$ cat src/rtl/wake_wb_pkg.sv
// Shared definitions for the wake-source controller: register map, bit positions
// and a small address-decode helper.
package wake_wb_pkg;

    // Word offsets selected by adr[3:2]
    typedef enum logic [1:0] {
        WAKE_CTRL   = 2'd0,
        WAKE_STATUS = 2'd1,
        WAKE_TIMER  = 2'd2,
        WAKE_RSVD   = 2'd3
    } reg_sel_e;

    // Bit positions inside CTRL/STATUS
    localparam int WAKE_TMR_BIT = 8;
    localparam int WAKE_PM_BIT  = 16;

    // Width of the countdown timer
    localparam int WAKE_TMR_W   = 24;

    // Map a byte address onto the register it selects
    function automatic reg_sel_e decode_reg(input logic [31:0] adr);
        return reg_sel_e'(adr[3:2]);
    endfunction

endpackage

$ cat src/rtl/wake_wb_if.sv
// Wishbone classic slave bus bundle used by the wake controller.
interface wake_wb_if;

    logic [31:0] wb_adr_i;
    logic [31:0] wb_dat_i;
    logic [31:0] wb_dat_o;
    logic        wb_we_i;
    logic [3:0]  wb_sel_i;
    logic        wb_stb_i;
    logic        wb_ack_o;
    logic        wb_cyc_i;

    modport master (
        output wb_adr_i, wb_dat_i, wb_we_i, wb_sel_i, wb_stb_i, wb_cyc_i,
        input  wb_dat_o, wb_ack_o
    );

    modport slave (
        input  wb_adr_i, wb_dat_i, wb_we_i, wb_sel_i, wb_stb_i, wb_cyc_i,
        output wb_dat_o, wb_ack_o
    );

endinterface

$ cat src/rtl/wake_wb_debounce.sv
// One wake pin: 2-FF synchronizer, mismatch-counting debouncer and a one-cycle
// pulse whenever the accepted (stable) level goes from 0 to 1.
module wake_debounce #(
    parameter int DEB_CYCLES = 256
) (
    input  logic clk,
    input  logic rst,
    input  logic raw,
    output logic rise
);

    localparam int CW = (DEB_CYCLES > 2) ? $clog2(DEB_CYCLES) : 1;
    localparam logic [CW-1:0] LAST = CW'(DEB_CYCLES - 1);

    logic          meta_r;
    logic          sync_r;
    logic          stable_r;
    logic [CW-1:0] cnt_r;
    logic          rise_r;

    // Synchronize the pin, count consecutive disagreeing cycles, accept the new level
    // on the DEB_CYCLES-th one; any agreeing cycle restarts the count.
    always_ff @(posedge clk) begin
        if (rst) begin
            meta_r   <= 1'b0;
            sync_r   <= 1'b0;
            stable_r <= 1'b0;
            cnt_r    <= {CW{1'b0}};
            rise_r   <= 1'b0;
        end else begin
            meta_r <= raw;
            sync_r <= meta_r;
            rise_r <= 1'b0;
            if (sync_r == stable_r) begin
                cnt_r <= {CW{1'b0}};
            end else if (cnt_r == LAST) begin
                stable_r <= sync_r;
                cnt_r    <= {CW{1'b0}};
                rise_r   <= sync_r;
            end else begin
                cnt_r <= cnt_r + CW'(1);
            end
        end
    end

    assign rise = rise_r;

endmodule

$ cat src/rtl/wake_wb.sv
// Wishbone wake-source controller: debounced wake pins plus a one-shot countdown
// timer latch pending events; wake_o is requested while suspended and an enabled
// event is pending, irq_o reports any pending event.
module wake_wb
    import wake_wb_pkg::*;
#(
    parameter int NSRC       = 4,
    parameter int PRESC_DIV  = 1000,
    parameter int DEB_CYCLES = 256
) (
    input  logic            wb_clk_i,
    input  logic            wb_rst_i,
    wake_wb_if.slave        bus,
    input  logic [NSRC-1:0] src_i,
    input  logic            power_mode_i,
    output logic            wake_o,
    output logic            irq_o
);

    localparam int PW = (PRESC_DIV > 2) ? $clog2(PRESC_DIV) : 1;
    localparam logic [PW-1:0] PRESC_LAST = PW'(PRESC_DIV - 1);

    // Register state; pending/enable vectors carry the timer in bit NSRC
    logic [NSRC-1:0]       en_r;
    logic                  tmr_en_r;
    logic [NSRC:0]         pend_r;
    logic [WAKE_TMR_W-1:0] count_r;
    logic [PW-1:0]         presc_r;
    logic                  pm_meta_r;
    logic                  pm_sync_r;
    logic                  wake_r;
    logic                  irq_r;

    // Combinational helpers
    logic                  wr_s;
    reg_sel_e              sel_s;
    logic                  tick_s;
    logic [NSRC-1:0]       pin_rise_s;
    logic [NSRC:0]         en_all_s;
    logic [NSRC:0]         w1c_s;
    logic [NSRC:0]         set_s;
    logic [NSRC:0]         pend_nxt_s;
    logic [WAKE_TMR_W-1:0] count_nxt_s;
    logic                  tmr_set_s;
    logic [31:0]           rd_s;
    logic                  unused_s;

    assign sel_s       = decode_reg(bus.wb_adr_i);
    assign wr_s        = bus.wb_cyc_i & bus.wb_stb_i & bus.wb_we_i;
    assign bus.wb_ack_o = bus.wb_cyc_i & bus.wb_stb_i;
    assign tick_s      = (presc_r == PRESC_LAST);
    assign en_all_s    = {tmr_en_r, en_r};
    assign unused_s    = ^{bus.wb_sel_i, bus.wb_adr_i, bus.wb_dat_i};

    genvar g;
    generate
        for (g = 0; g < NSRC; g++) begin : g_deb
            wake_debounce #(
                .DEB_CYCLES (DEB_CYCLES)
            ) u_deb (
                .clk  (wb_clk_i),
                .rst  (wb_rst_i),
                .raw  (src_i[g]),
                .rise (pin_rise_s[g])
            );
        end
    endgenerate

    // Timer next value: a TIMER write overrides any same-cycle tick; a tick
    // decrements a nonzero count and flags the 1->0 step.
    always_comb begin
        count_nxt_s = count_r;
        tmr_set_s   = 1'b0;
        if (wr_s && (sel_s == WAKE_TIMER)) begin
            count_nxt_s = bus.wb_dat_i[WAKE_TMR_W-1:0];
        end else if (tick_s && tmr_en_r && (count_r != {WAKE_TMR_W{1'b0}})) begin
            count_nxt_s = count_r - {{(WAKE_TMR_W-1){1'b0}}, 1'b1};
            tmr_set_s   = (count_r == {{(WAKE_TMR_W-1){1'b0}}, 1'b1});
        end else begin
            count_nxt_s = count_r;
        end
    end

    // Pending update: write-one-to-clear first, then new events OR in so a set wins.
    always_comb begin
        w1c_s = {(NSRC+1){1'b0}};
        if (wr_s && (sel_s == WAKE_STATUS)) begin
            w1c_s = {bus.wb_dat_i[WAKE_TMR_BIT], bus.wb_dat_i[NSRC-1:0]};
        end else begin
            w1c_s = {(NSRC+1){1'b0}};
        end
        set_s      = {tmr_set_s, pin_rise_s & en_r};
        pend_nxt_s = (pend_r & ~w1c_s) | set_s;
    end

    // Read mux straight from the registers.
    always_comb begin
        rd_s = 32'h0000_0000;
        case (sel_s)
            WAKE_CTRL: begin
                rd_s[NSRC-1:0]     = en_r;
                rd_s[WAKE_TMR_BIT] = tmr_en_r;
            end
            WAKE_STATUS: begin
                rd_s[NSRC-1:0]     = pend_r[NSRC-1:0];
                rd_s[WAKE_TMR_BIT] = pend_r[NSRC];
                rd_s[WAKE_PM_BIT]  = pm_sync_r;
            end
            WAKE_TIMER: begin
                rd_s[WAKE_TMR_W-1:0] = count_r;
            end
            default: begin
                rd_s = 32'h0000_0000;
            end
        endcase
    end

    assign bus.wb_dat_o = rd_s;

    // Free-running prescaler; tick_s marks its wrap cycle.
    always_ff @(posedge wb_clk_i) begin
        if (wb_rst_i) begin
            presc_r <= {PW{1'b0}};
        end else if (tick_s) begin
            presc_r <= {PW{1'b0}};
        end else begin
            presc_r <= presc_r + PW'(1);
        end
    end

    // Software-visible registers, timer count and pending latches.
    always_ff @(posedge wb_clk_i) begin
        if (wb_rst_i) begin
            en_r     <= {NSRC{1'b0}};
            tmr_en_r <= 1'b0;
            pend_r   <= {(NSRC+1){1'b0}};
            count_r  <= {WAKE_TMR_W{1'b0}};
        end else begin
            if (wr_s && (sel_s == WAKE_CTRL)) begin
                en_r     <= bus.wb_dat_i[NSRC-1:0];
                tmr_en_r <= bus.wb_dat_i[WAKE_TMR_BIT];
            end
            pend_r  <= pend_nxt_s;
            count_r <= count_nxt_s;
        end
    end

    // Power-mode synchronizer and registered wake/irq outputs.
    always_ff @(posedge wb_clk_i) begin
        if (wb_rst_i) begin
            pm_meta_r <= 1'b0;
            pm_sync_r <= 1'b0;
            wake_r    <= 1'b0;
            irq_r     <= 1'b0;
        end else begin
            pm_meta_r <= power_mode_i;
            pm_sync_r <= pm_meta_r;
            wake_r    <= pm_sync_r & (|(pend_r & en_all_s));
            irq_r     <= |pend_r;
        end
    end

    assign wake_o = wake_r;
    assign irq_o  = irq_r;

endmodule

$ cat src/flat_wrapper.sv
// flat-port wrapper written by rule: the top's interface ports become plain ports
module wake_wb_flat import wake_wb_pkg::*;
#(
    parameter int NSRC       = 4,
    parameter int PRESC_DIV  = 1000,
    parameter int DEB_CYCLES = 256
)
  (wb_clk_i, wb_rst_i, src_i, power_mode_i, wake_o, irq_o, bus_wb_adr_i, bus_wb_dat_i, bus_wb_we_i, bus_wb_sel_i, bus_wb_stb_i, bus_wb_cyc_i, bus_wb_dat_o, bus_wb_ack_o);
  wake_wb_if bus_i ();
  input  logic wb_clk_i;
  input  logic wb_rst_i;
  input  logic [NSRC-1:0] src_i;
  input  logic power_mode_i;
  output logic wake_o;
  output logic irq_o;
  input wire logic [$bits(bus_i.wb_adr_i)-1:0] bus_wb_adr_i;
  input wire logic [$bits(bus_i.wb_dat_i)-1:0] bus_wb_dat_i;
  input wire logic [$bits(bus_i.wb_we_i)-1:0] bus_wb_we_i;
  input wire logic [$bits(bus_i.wb_sel_i)-1:0] bus_wb_sel_i;
  input wire logic [$bits(bus_i.wb_stb_i)-1:0] bus_wb_stb_i;
  input wire logic [$bits(bus_i.wb_cyc_i)-1:0] bus_wb_cyc_i;
  output wire logic [$bits(bus_i.wb_dat_o)-1:0] bus_wb_dat_o;
  output wire logic [$bits(bus_i.wb_ack_o)-1:0] bus_wb_ack_o;
  assign bus_i.wb_adr_i = bus_wb_adr_i;
  assign bus_i.wb_dat_i = bus_wb_dat_i;
  assign bus_i.wb_we_i = bus_wb_we_i;
  assign bus_i.wb_sel_i = bus_wb_sel_i;
  assign bus_i.wb_stb_i = bus_wb_stb_i;
  assign bus_i.wb_cyc_i = bus_wb_cyc_i;
  assign bus_wb_dat_o = bus_i.wb_dat_o;
  assign bus_wb_ack_o = bus_i.wb_ack_o;
  wake_wb #(.NSRC(NSRC), .PRESC_DIV(PRESC_DIV), .DEB_CYCLES(DEB_CYCLES)) u_core (.wb_clk_i(wb_clk_i), .wb_rst_i(wb_rst_i), .bus(bus_i), .src_i(src_i), .power_mode_i(power_mode_i), .wake_o(wake_o), .irq_o(irq_o));
endmodule
$ cat config.mk
export PLATFORM = asap7
export DESIGN_NAME = wake_wb_flat
export DESIGN_NICKNAME = d
export VERILOG_FILES = /design/src/rtl/wake_wb_pkg.sv /design/src/rtl/wake_wb_if.sv /design/src/rtl/wake_wb_debounce.sv /design/src/rtl/wake_wb.sv /design/src/flat_wrapper.sv
export SDC_FILE = /design/constraint.sdc
export NUM_CORES = 1
export LEC_CHECK = 0
export BUFFER_PORTS_ARGS = -buffer_cell BUFx2_ASAP7_75t_R
export CORE_MARGIN = 1.2
export CORE_UTILIZATION = 40
export CORNER = TC
export DETAILED_ROUTE_END_ITERATION = 10
export SLEW_MARGIN = 20
export SYNTH_ARGS = -nofsm -noshare
export SYNTH_HDL_FRONTEND = slang
export SYNTH_SLANG_ARGS = --single-unit
$ cat constraint.sdc
# times in ps, capacitances in fF
create_clock -name wb_clk_i -period 329 [get_ports wb_clk_i]
set_input_delay 49.35 -clock wb_clk_i [delete_from_list [all_inputs] [get_ports wb_clk_i]]
set_output_delay 49.35 -clock wb_clk_i [all_outputs]
set_load 0.5 [all_outputs]
# After elaboration in Yosys (flattened, before gate mapping)
# Cells that the tools add are included.
[word_totals]
regBits = 96
latch_bits = 0
ramBits = 0
mem_bits_ro = 0
inputBits = 78
output_inout_bits = 35
word_cells = 97
n_memories = 0
[classes]
addsub = 6
multipliers = 0
div_mod_pow = 0
order_cmp = 0
n_eq_ne = 12
shift = 0
muxes = 11
bitwise_logic = 16
reduce_logical = 23
[op_table]
columns = ["op", "count"]
rows = [
  ["$mux 24", 2],
  ["$add 8x1->8 const B", 4],
  ["$eq 8x8->1 const B", 4],
  ["$eq 24x1->1 const B", 1],
  ["$reduce_bool 24->1", 1],
  ["$reduce_or 3->1", 8],
  ["$sub 24x1->24 const B", 1],
  ["$mux 7", 2],
  ["$pmux 4 s3", 1],
  ["$add 10x1->10 const B", 1],
  ["$and 5x5->5", 2],
  ["$eq 10x10->1 const B", 1],
  ["$reduce_or 5->1", 2],
  ["$not 1->1", 8],
  ["$reduce_and 2->1", 4],
  ["$logic_and 1x1->1", 5],
  ["$mux 5", 1],
  ["$not 5->5", 1],
  ["$or 5x5->5", 1],
  ["$and 4x4->4", 1],
  ["$eq 1x1->1", 4],
  ["$mux 4", 1],
  ["$and 1x1->1", 3],
  ["$pmux 1 s3", 1],
  ["other kinds (7)", 8],
]

# Logic depth before layout (Yosys ltp)
# Gate-level depths: netlist of the first run.
[depth]
depth_word = 7
mapped_depth = 7

# Hierarchy
# A second synthesis of the first run with hierarchy kept.
[hier_totals]
cells_unflattened = 539
hier_area_um2 = 71.413
[by_module_without_submodules]
columns = ["module", "n_inst", "cells_each", "area_each_um2"]
rows = [
  ["wake_wb", 1, 359, 44.469],
  ["wake_debounce", 4, 45, 6.736],
]

# Worst setup path after synthesis of the first run
# Ideal clock, no wire load.
[synth_path]
path_type = "flip-flop to flip-flop"
start = "register u_core.presc_r[0]"
end = "register u_core.count_r[21]"
arrival_time_ps = 276.8
required_ps = 309.2
slack_ps = 32.4
stages_incl_launch_ff = 7
path_buffers = 1
period_less_slack_ps = 296.6
cell_sequence = "DFFHQNx1 > OR3x1 > OR5x1 > AOI21x1 > BUFx4f > AO21x1 > AO31x2"
[synth_between]
elab_chain_len = 4
[synth_rtl]
columns = ["element", "line", "text"]
rows = [
  ["start: declaration", "wake_wb.sv:28", "logic [PW-1:0] presc_r;"],
  ["start signal: assignment", "wake_wb.sv:123", "presc_r <= {PW{1'b0}};"],
  ["start signal: assignment", "wake_wb.sv:125", "presc_r <= {PW{1'b0}};"],
  ["start signal: assignment", "wake_wb.sv:127", "presc_r <= presc_r + PW'(1);"],
  ["$eq 10x10->1", "wake_wb.sv:51", "assign tick_s = (presc_r == PRESC_LAST);"],
  ["$logic_and 1x1->1 (2 in a row)", "wake_wb.sv:76", "end else if (tick_s && tmr_en_r && (count_r != {WAKE_TMR_W{1'b0}})) begin"],
  ["$reduce_bool 2->1 (no source line)", "n/a", ""],
  ["end signal: assignment", "wake_wb.sv:137", "count_r <= {WAKE_TMR_W{1'b0}};"],
  ["end signal: assignment", "wake_wb.sv:144", "count_r <= count_nxt_s;"],
  ["end: declaration", "wake_wb.sv:27", "logic [WAKE_TMR_W-1:0] count_r;"],
]
# Every way passes these cells.
# A chain may end at the register's enable or synchronous reset.

# Worst setup path in the final report of the first run
[layout_path]
start = "register u_core.presc_r[2]"
end = "register u_core.count_r[13]"
# The elaborated chain is that of the path after synthesis.

==> out/qor.yml, run 1 <==
run_status: "completed"
hold_slack_ps: 7.28
ys_seq_elements: 96
setup_viol: 0
dieArea_um2: 242
placed_area_um2: 76.9
nNetsFinal: 680
ys.flop_type: "DFFHQNx1"
fin_skew_ps: 4.70
final_area_um2: 79.9
rsz0062_at_grt: "false"
via_per_inst: 7.23
portBuffers: 62
synth-simple-area-share_pct: 33.8
synth_fa_ha_area_share_pct: 0
drv_slew: 0
slew_headroom_pct: 73.0
cts_max_level: 3
cts_tree: "done"
gp_congestion: 0.545
grt_pass1_wl_um: 2290
dieWidth_um: 15.6
synth.most_common_cell: "DFFHQNx1"
max_clock_freq_mhz: 3190
wl_m4_um: 112
layout-drive-gt1-share_pct: 35.7
crit_path_end_kind: "flip-flop"
worstMarginPinSlew_ps: 86.3
synth-xor-area-share_pct: 3.47
drc_errors: 0
cts-root-buf: "BUFx4"
syn_area_um2: 69.4
tns_ps: 0
cap_viol_max_count: 0
synth_cell_types: 37
die_height_um: 15.6
startpoint_type: "flip-flop"
hold_class: "input pin to flip-flop"
syn_avg_cell_area_um2: 0.133
setup_ws_ps: 15.9
wl_m2_um: 604
worstPathArrival_ps: 368
syn-instance-count: 522
dr_total_vias: 5085
synth_top_area_share_pct: 40.4
first_iter_violations: 81
clkLatencyLatePin_ps: 67
required_ps: 384
pin_count: 113
synth_area_leader_cell: "DFFHQNx1"
synth_comb_area_leader: "simple AND/OR/NAND/NOR gates"
power.leakage_nw: 76.0
hpwl_um: 1020
antenna_cells: 0
grt_overflow_total: 0
grt_usage_pct: 7.18
yosysWarnings: 1
cts_sinks: 96
finalCriticalPeriod_ps: 313
clock_path_buffers: 2
cp_max_fo: 8
rows: 48
powerDensity_nw_per_um2: 8940
path_clk_slew_ps: 29
fillers: 840
syn2layout_area_growth_pct: 15.1
m3_length_um: 650
initial_core_util_pct: 40.8
grt_pass1_vias: 4748
synthTopCellsByCount: "DFFHQNx1 (96), AND3x1 (57), NAND2x1 (45)"
grt_max_degree: 39
max-vdd-ir-drop_mv: 2.79
pre_cts_slack_ps: 17.1
async_reset_ff_share_pct: 0
ant_nets: 0
synth_area_leaders: "DFFHQNx1 (40%), AND3x1 (7.2%), NAND2x1 (5.7%)"
final.period_utilization_pct: 95.2
finalHoldViolations: 0
core-area_um2: 170
synth_compound_area_share_pct: 16.7
numCtsBuffers: 9
first_pass_iters: 4
wire_per_inst_um: 2.02
ys_seq_area_share_pct: 40.4
drt-total-wl_um: 1420
postCtsSetupBuffers: 0
critPathKind: "flip-flop to flip-flop"
cts-resized-gates: 0
## metal layers
metal | global-route usage, % | part of all wire (%)
M6 | 0 | 0
M5 | 2.47 | 3.5
M7 | 0 | 0
M3 | 13.3 | 46
M4 | 2.11 | 7.9
M2 | 17.2 | 43
## through the flow
step                      cells  utilization, %  total power [mW]
after floorplan             529               -             0.437
final                       703            47.0             0.714
after detailed placement    682            45.2             0.455
after global routing        703            47.0             0.734
after CTS                   703            47.0             0.718
after global placement      682            45.2             0.454
## cell families after synthesis
group,count (synthesis)
flops,96
simple gates,253
buf+inv,60
other cells,1
xor+xnor,15
compound gates,97
## power by group
group	total, mW	switching [mW]	internal (mW)
Combinational	0.0876	0.0426	0.0450
Sequential	0.353	0.00445	0.349
Clock	0.274	0.119	0.155
Total	0.714	0.166	0.549
## path summary, 6_finish.rpt
check                          startpoint  depth (start not counted)                            to  slack, ps
min reg2reg  u_core.g_deb[1].u_deb.meta_r                          1  u_core.g_deb[1].u_deb.sync_r         47
min                       bus_wb_dat_i[7]                          3             u_core.count_r[7]          7
max                     u_core.presc_r[2]                          5            u_core.count_r[13]         16
max reg2reg             u_core.presc_r[2]                          5            u_core.count_r[13]         16
## cell type report
| type | count | area [µm²] | share of cell area [%] |
|---|---|---|---|
| Multi-Input combinational cell | 365 | 37.4 | 46.8 |
| Sequential cell | 96 | 28.0 | 35.0 |
| Timing Repair Buffer | 98 | 7.65 | 9.58 |
| Tap cell | 96 | 2.80 | 3.50 |
| Clock buffer | 15 | 2.54 | 3.18 |
| Inverter | 24 | 1.05 | 1.31 |
| Tie cell | 8 | 0.350 | 0.438 |
| Clock inverter | 1 | 0.0729 | 0.0913 |
## critical path, stage by stage, from the launching register on
cell and delay [ps]:
DFFHQNx1 65, OR3x1 44, OR5x1 60, AO21x1 47
NAND2x1 48, AO32x1 36
## cells in the final DEF, fill, tap and decap left out, types with 16 or more instances in the layout
master	count
DFFHQNx1	96
BUFx2	68
AND3x1	57
NAND2x1	45
AND2x2	36
NOR2x1	33
BUFx3	30
INVx1	24
AO21x1	21
OR3x1	20
AND4x1	16
OA21x2	16
## registers in the layout (all words and copies together), names as in the netlist, 4 cells and up
register                     flops
u_core.g_deb.u_deb.cnt_r        32
u_core.count_r                  24
u_core.presc_r                  10
u_core.pend_r                    5
u_core.en_r                      4
u_core.g_deb.u_deb.meta_r        4
u_core.g_deb.u_deb.rise          4
u_core.g_deb.u_deb.stable_r      4
u_core.g_deb.u_deb.sync_r        4
## what timing repair did
action                     in CTS  in global routing
hold buffers                    5                  0
hold endpoints to repair        5                  0
setup endpoints to repair       0                  0
(Power assumes the default switching activity.)
==> run 2: changes to the inputs <==
CORE_UTILIZATION = 48   (was 40)
PLACE_DENSITY = 0.72   (was unset)
SETUP_SLACK_MARGIN = 30.0   (was unset)
==> run 2 against run 1 <==
  * Final cell count fell by 0.43%
  * Combinational power rose by 0.9%
  * Via count fell by 2.0%
  * Clock power rose by 5%
  * Wire length fell by 3.6%
  * First-iteration DRC count rose by 42%
  * Non-clock buffer count rose by 7
  * Design area rose by 1.6%
  * Die area fell by 14%
  * Sequential cell count did not move
  * Critical path type unchanged
  * Critical endpoint is now u_core.count_r[22]
  * Largest power group unchanged
  * Highest routed layer unchanged
==> out/qor.yml, run 2 (synthesized netlist as in run 1, its figures left out) <==
gp_congestion: 0.548
slew_headroom_pct: 70.8
core-area_um2: 139
setup_ws_ps: 29.8
critPathLaunch: "u_core.presc_r[2]"
dr_total_vias: 4984
wire_per_inst_um: 1.95
dieWidth_um: 14.4
max-vdd-ir-drop_mv: 3.50
max_clock_freq_mhz: 3340
slowest_delay_ps: 63
startpoint_type: "flip-flop"
highest_layer: "M5"
drv_slew: 0
syn2layout_area_growth_pct: 17.0
pin_count: 113
worstMarginPinSlew_ps: 93.3
clkLatencyLatePin_ps: 67
dieArea_um2: 208
layout_common_cells: "DFFHQNx1 (96), BUFx2 (69), AND3x1 (57), NAND2x1 (45), AND2x2 (35)"
clock_path_buffers: 2
r2r_slack_ps: 30
ant_nets: 0
grt_max_degree: 39
critPathTopFamily: "simple AND/OR/NAND/NOR gates"
reg2reg_from: "u_core.presc_r[2]"
worst-path-buf-inv: 1
worstPathArrival_ps: 353
setup_viol: 0
drt-total-wl_um: 1370
slowest_stage: "DFFHQNx1"
run_status: "completed"
nNetsFinal: 687
final_common_cell: "DFFHQNx1"
tns_ps: 0
worstHoldPathCells: 3
initial_core_util_pct: 50.1
cp_max_fo: 7
path_cells: "OR3x1 -> OR5x1 -> AOI21x1 -> BUFx6f -> AND3x1 -> AO221x1"
holdPathEnd: "u_core.count_r[7]"
worstRegToRegCells: 6
hold_slack_ps: 5.27
required_ps: 383
antenna_cells: 0
crit_path_end_kind: "flip-flop"
rsz0062_at_grt: "true"
p_total_mw: 0.731
portBuffers: 62
drc_errors: 0
power.leakage_nw: 78.8
path_clk_slew_ps: 29
largest_reg_flops: 32
pre_cts_slack_ps: 11.5
rows: 43
grt_overflow_total: 0
final.period_utilization_pct: 90.9
cts_max_level: 3
critPathKind: "flip-flop to flip-flop"
hp-start: "bus_wb_dat_i[7]"
layout-drive-gt1-share_pct: 37.1
numCtsBuffers: 9
powerDensity_nw_per_um2: 9000
fin_skew_ps: 4.84
wl_m2_um: 539
m3_length_um: 643
hpwl_um: 979
grt_pass1_vias: 4778
cap_viol_max_count: 0
first_pass_iters: 3
regMostFlops: "u_core.g_deb.u_deb.cnt_r"
cts_tree: "done"
wl_m4_um: 126
reg_top3: "u_core.g_deb.u_deb.cnt_r: 32 flops, u_core.count_r: 24 flops, u_core.presc_r: 10 flops"
cts_sinks: 96
finalHoldViolations: 0
grt_usage_pct: 7.97
hold_class: "input pin to flip-flop"
r2r-end: "u_core.count_r[22]"
cts-root-buf: "BUFx4"
finalCriticalPeriod_ps: 299
grt_pass1_wl_um: 2200
die_height_um: 14.4
via_per_inst: 7.12
first_iter_violations: 115
## run 2: layout make-up
| type | instances | area [µm²] |
|---|---|---|
| tie cells | 8 | 0.350 |
| well taps | 86 | 2.51 |
| repair buffers | 105 | 8.43 |
| flip-flops and latches | 96 | 28.0 |
| clock buffers | 16 | 2.83 |
| multi-input cells | 365 | 38.0 |
| inverters | 24 | 1.05 |
| fillers | 712 | 57.4 |
## run 2: what timing repair did
item | CTS | global route
hold buffers | 5 | 0
gates cloned | 0 | 1
setup endpoints to repair | 22 | 9
setup buffers | 5 | 3
hold endpoints to repair | 5 | 0
pin swaps | 0 | 8
resized for setup | 2 | 3
## run 2: how the worst max path moves through the flow
stage                              end  slack [ps]  depth (start not counted)
floorplan           u_core.count_r[21]          32                          6
global placement    u_core.count_r[22]          15                          6
detailed placement  u_core.count_r[22]          11                          6
CTS                 u_core.count_r[22]          28                          6
global route        u_core.count_r[22]          23                          6
finish              u_core.count_r[22]          30                          6
## run 2: power by group
part           internal (mW)  switching (mW)
combinational         0.0455          0.0429
clock                  0.173           0.115
sequential             0.349         0.00455
total                  0.568           0.163
## run 2: routing by layer
| layer | track usage, % | vias up |
|---|---|---|
| M2 | 18.2 | 2657 |
| M1 | - | 2016 |
| M4 | 3.02 | 52 |
| M6 | 0 | 0 |
| M3 | 15.1 | 259 |
| M5 | 2.68 | 0 |
| M7 | 0 | - |
## run 2: metrics by stage
stage / util, % / instances / cell area [µm²]
after floorplan: - / 529 / 69.7
after global placement: 55.3 / 670 / 76.6
after detailed placement: 55.3 / 670 / 76.6
after CTS: 58.0 / 696 / 80.3
after global routing: 58.6 / 700 / 81.2
final: 58.6 / 700 / 81.2
## run 2: tightest hold or removal path, cell delays in order
cell,delay [ps]
BUFx2,15
INVx1,8
AOI221x1,15
==> run 3: changes to the inputs <==
ABC_AREA = 1   (was unset)
CTS_BUF_LIST = BUFx4_ASAP7_75t_R BUFx8_ASAP7_75t_R BUFx16f_ASAP7_75t_R   (was unset)
CTS_CLUSTER_SIZE = 8   (was unset)
==> run 3 against run 2 <==
  * Combinational power grew 23%
  * Non-clock buffer count shrank 12
  * Synthesized cell count grew 20%
  * Largest cell class unchanged
  * Highest routed layer unchanged
==> out/qor.yml, run 3 <==
run_status: "completed"
synth_cell_types: 31
tns_ps: 0
regArea_um2: 28.0
ys_seq_elements: 96
drc_errors: 0
rows: 46
slowest_stage: "DFFHQNx1"
layout-drive-gt1-share_pct: 27.5
cts_tree: "done"
crit_path_end_kind: "flip-flop"
hold_class: "input pin to flip-flop"
grt_pass1_wl_um: 2320
core-area_um2: 156
worstPathArrival_ps: 341
grt_usage_pct: 7.71
cap_viol_max_count: 0
final_common_cell: "DFFHQNx1"
portBuffers: 62
layout_common_cells: "DFFHQNx1 (96), INVx1 (88), NOR2x1 (76), BUFx2 (69), NAND2x1 (58)"
drv_slew: 0
synthTopCellsByCount: "DFFHQNx1 (96), INVx1 (89), NOR2x1 (77)"
nNetsFinal: 786
finalHoldViolations: 0
first_iter_violations: 75
dr_total_vias: 5213
yosysWarnings: 1
path_clk_slew_ps: 31
startpoint_type: "flip-flop"
p_sw_share_pct: 29.1
fillers: 819
p_sw_mw: 0.197
placed_area_um2: 84.0
worst-path-buf-inv: 1
required_ps: 382
slew_headroom_pct: 68.8
critPathTopFamily: "simple AND/OR/NAND/NOR gates"
grt_max_degree: 27
wire_per_inst_um: 1.75
cts-root-buf: "BUFx4"
syn2layout_area_growth_pct: 13.6
comb_power_share_pct: 16.1
setup_viol: 0
drt-total-wl_um: 1410
max-vdd-ir-drop_mv: 2.70
via_per_inst: 6.48
synth_top_area_share_pct: 36.3
grt_overflow_total: 0
rsz0062_at_grt: "true"
cts_max_level: 3
intPower_mw: 0.480
critPathKind: "flip-flop to flip-flop"
pin_count: 113
worstMarginPinSlew_ps: 99.8
die_height_um: 15.1
ant_nets: 0
first_pass_iters: 4
syn-instance-count: 624
powerDensity_nw_per_um2: 7740
gp_congestion: 0.567
ys_seq_area_share_pct: 36.3
async_reset_ff_share_pct: 0
multi_input_area_um2: 42.9
dieWidth_um: 15.1
synth_area_leader_cell: "DFFHQNx1"
numCtsBuffers: 9
cts_sinks: 96
power.leakage_nw: 79.1
final_area_um2: 87.5
grt_pass1_vias: 5142
ys.flop_type: "DFFHQNx1"
sequentialPowerShare_pct: 52.1
clkLatencyLatePin_ps: 68
syn_area_um2: 77.1
synth.most_common_cell: "DFFHQNx1"
fin_skew_ps: 5.83
hpwl_um: 1080
syn_avg_cell_area_um2: 0.123
path_cells: "NAND2x1 -> NOR2x1 -> NAND2x1 -> NOR2x2 -> NAND2x1 -> AOI21x1 -> BUFx4f -> AO21x1 -> NOR2x1"
synth_area_leaders: "DFFHQNx1 (36%), NOR2x1 (8.7%), NAND2x1 (6.6%)"
max_clock_freq_mhz: 3470
final.period_utilization_pct: 87.6
finalCriticalPeriod_ps: 288
cp_max_fo: 11
regMostFlops: "u_core.g_deb.u_deb.cnt_r"
initial_core_util_pct: 49.3
clock_path_buffers: 2
largest_reg_flops: 32
slowest_delay_ps: 74
reg_top3: "u_core.g_deb.u_deb.cnt_r: 32 flops, u_core.count_r: 24 flops, u_core.presc_r: 10 flops"
antenna_cells: 0
dieArea_um2: 227
crit_path_frequent_cell: "NAND2x1"
clock_power_share_pct: 31.8
==> run 3: cell types whose count changed after synthesis, sizes merged, moves of 10 or more <==
cell / previous run / this run
AND2: 36 / 19
AND3: 57 / 47
AND4: 18 / 4
AND5: 13 / 0
AOI21: 8 / 40
INV: 24 / 91
NAND2: 45 / 65
NAND3: 2 / 12
NOR2: 33 / 81
OAI21: 7 / 28
OR2: 14 / 2
==> run 3: path summary, 6_finish.rpt <==
path	start	end	slack, ps	depth (start not counted)
worst min register to register	u_core.g_deb[1].u_deb.meta_r	u_core.g_deb[1].u_deb.sync_r	48	1
worst max-delay path	u_core.count_r[20]	u_core.count_r[16]	41	9
worst max register to register	u_core.count_r[20]	u_core.count_r[16]	41	9
worst min-delay path	bus_wb_dat_i[15]	u_core.count_r[15]	4	3
==> run 3: what timing repair did <==
action,CTS,global route
cloned,0,0
hold buffers,6,1
setup buffers,6,3
hold endpoints to repair,6,1
setup endpoints to repair,10,12
resized for setup,0,3
pin swaps,1,1
==> run 3: power groups by stage <==
| stage | Clock (mW) | Sequential (mW) | Combinational [mW] |
|---|---|---|---|
| 2_1_floorplan | 0 | 0.368 | 0.0862 |
| 3_3_place_gp | 0 | 0.369 | 0.103 |
| 3_5_place_dp | 0 | 0.369 | 0.104 |
| 4_1_cts | 0.218 | 0.353 | 0.108 |
| 5_1_grt | 0.228 | 0.353 | 0.115 |
| 6_report | 0.215 | 0.353 | 0.109 |
==> run 3: cell type report <==
cell class | instances | share of cell area (%)
Tap cell | 92 | 3.07
Tie cell | 8 | 0.400
Sequential cell | 96 | 32.0
Timing Repair Buffer | 93 | 8.58
Clock inverter | 5 | 0.850
Multi-Input combinational cell | 409 | 49.0
Inverter | 91 | 4.62
Clock buffer | 11 | 1.53
==> run 3: kinds of logic (layout without fill, tap and decap cells) <==
| group | count (synthesis) | in the layout | synth area share (%) |
|---|---|---|---|
| xor+xnor | 23 | 23 | 4.79 |
| simple gates | 248 | 248 | 30.7 |
| flops | 96 | 96 | 36.3 |
| other cells | 1 | 8 | 0.0568 |
| compound gates | 138 | 138 | 20.0 |
| buf+inv | 118 | 200 | 8.08 |
==> run 3: stage by stage <==
step | cells | util [%] | worst slack [ps] | power [mW] | hold slack, ps
2_1_floorplan | 631 | - | 41.5 | 0.455 | 48.9
3_3_place_gp | 773 | 53.7 | 16.6 | 0.472 | 49.0
3_5_place_dp | 773 | 53.7 | 13.9 | 0.473 | 49.5
4_1_cts | 801 | 55.7 | 30.8 | 0.679 | 0.878
5_1_grt | 805 | 56.0 | 27.7 | 0.696 | 1.86
6_report | 805 | 56.0 | 40.7 | 0.678 | 4.04
==> run 3: worst min-delay path, cell delays in order <==
cell,delay [ps]
BUFx2,16
AOI22x1,11
AOI21x1,10
==> run 3: per-layer routing <==
metal	routed length, µm	track usage [%]	up-vias
M2	566	17.1	2807
M4	93	1.89	46
M5	37	2.35	0
M7	0	0	-
M3	709	15.9	195
M1	-	-	2165
M6	0	0	0
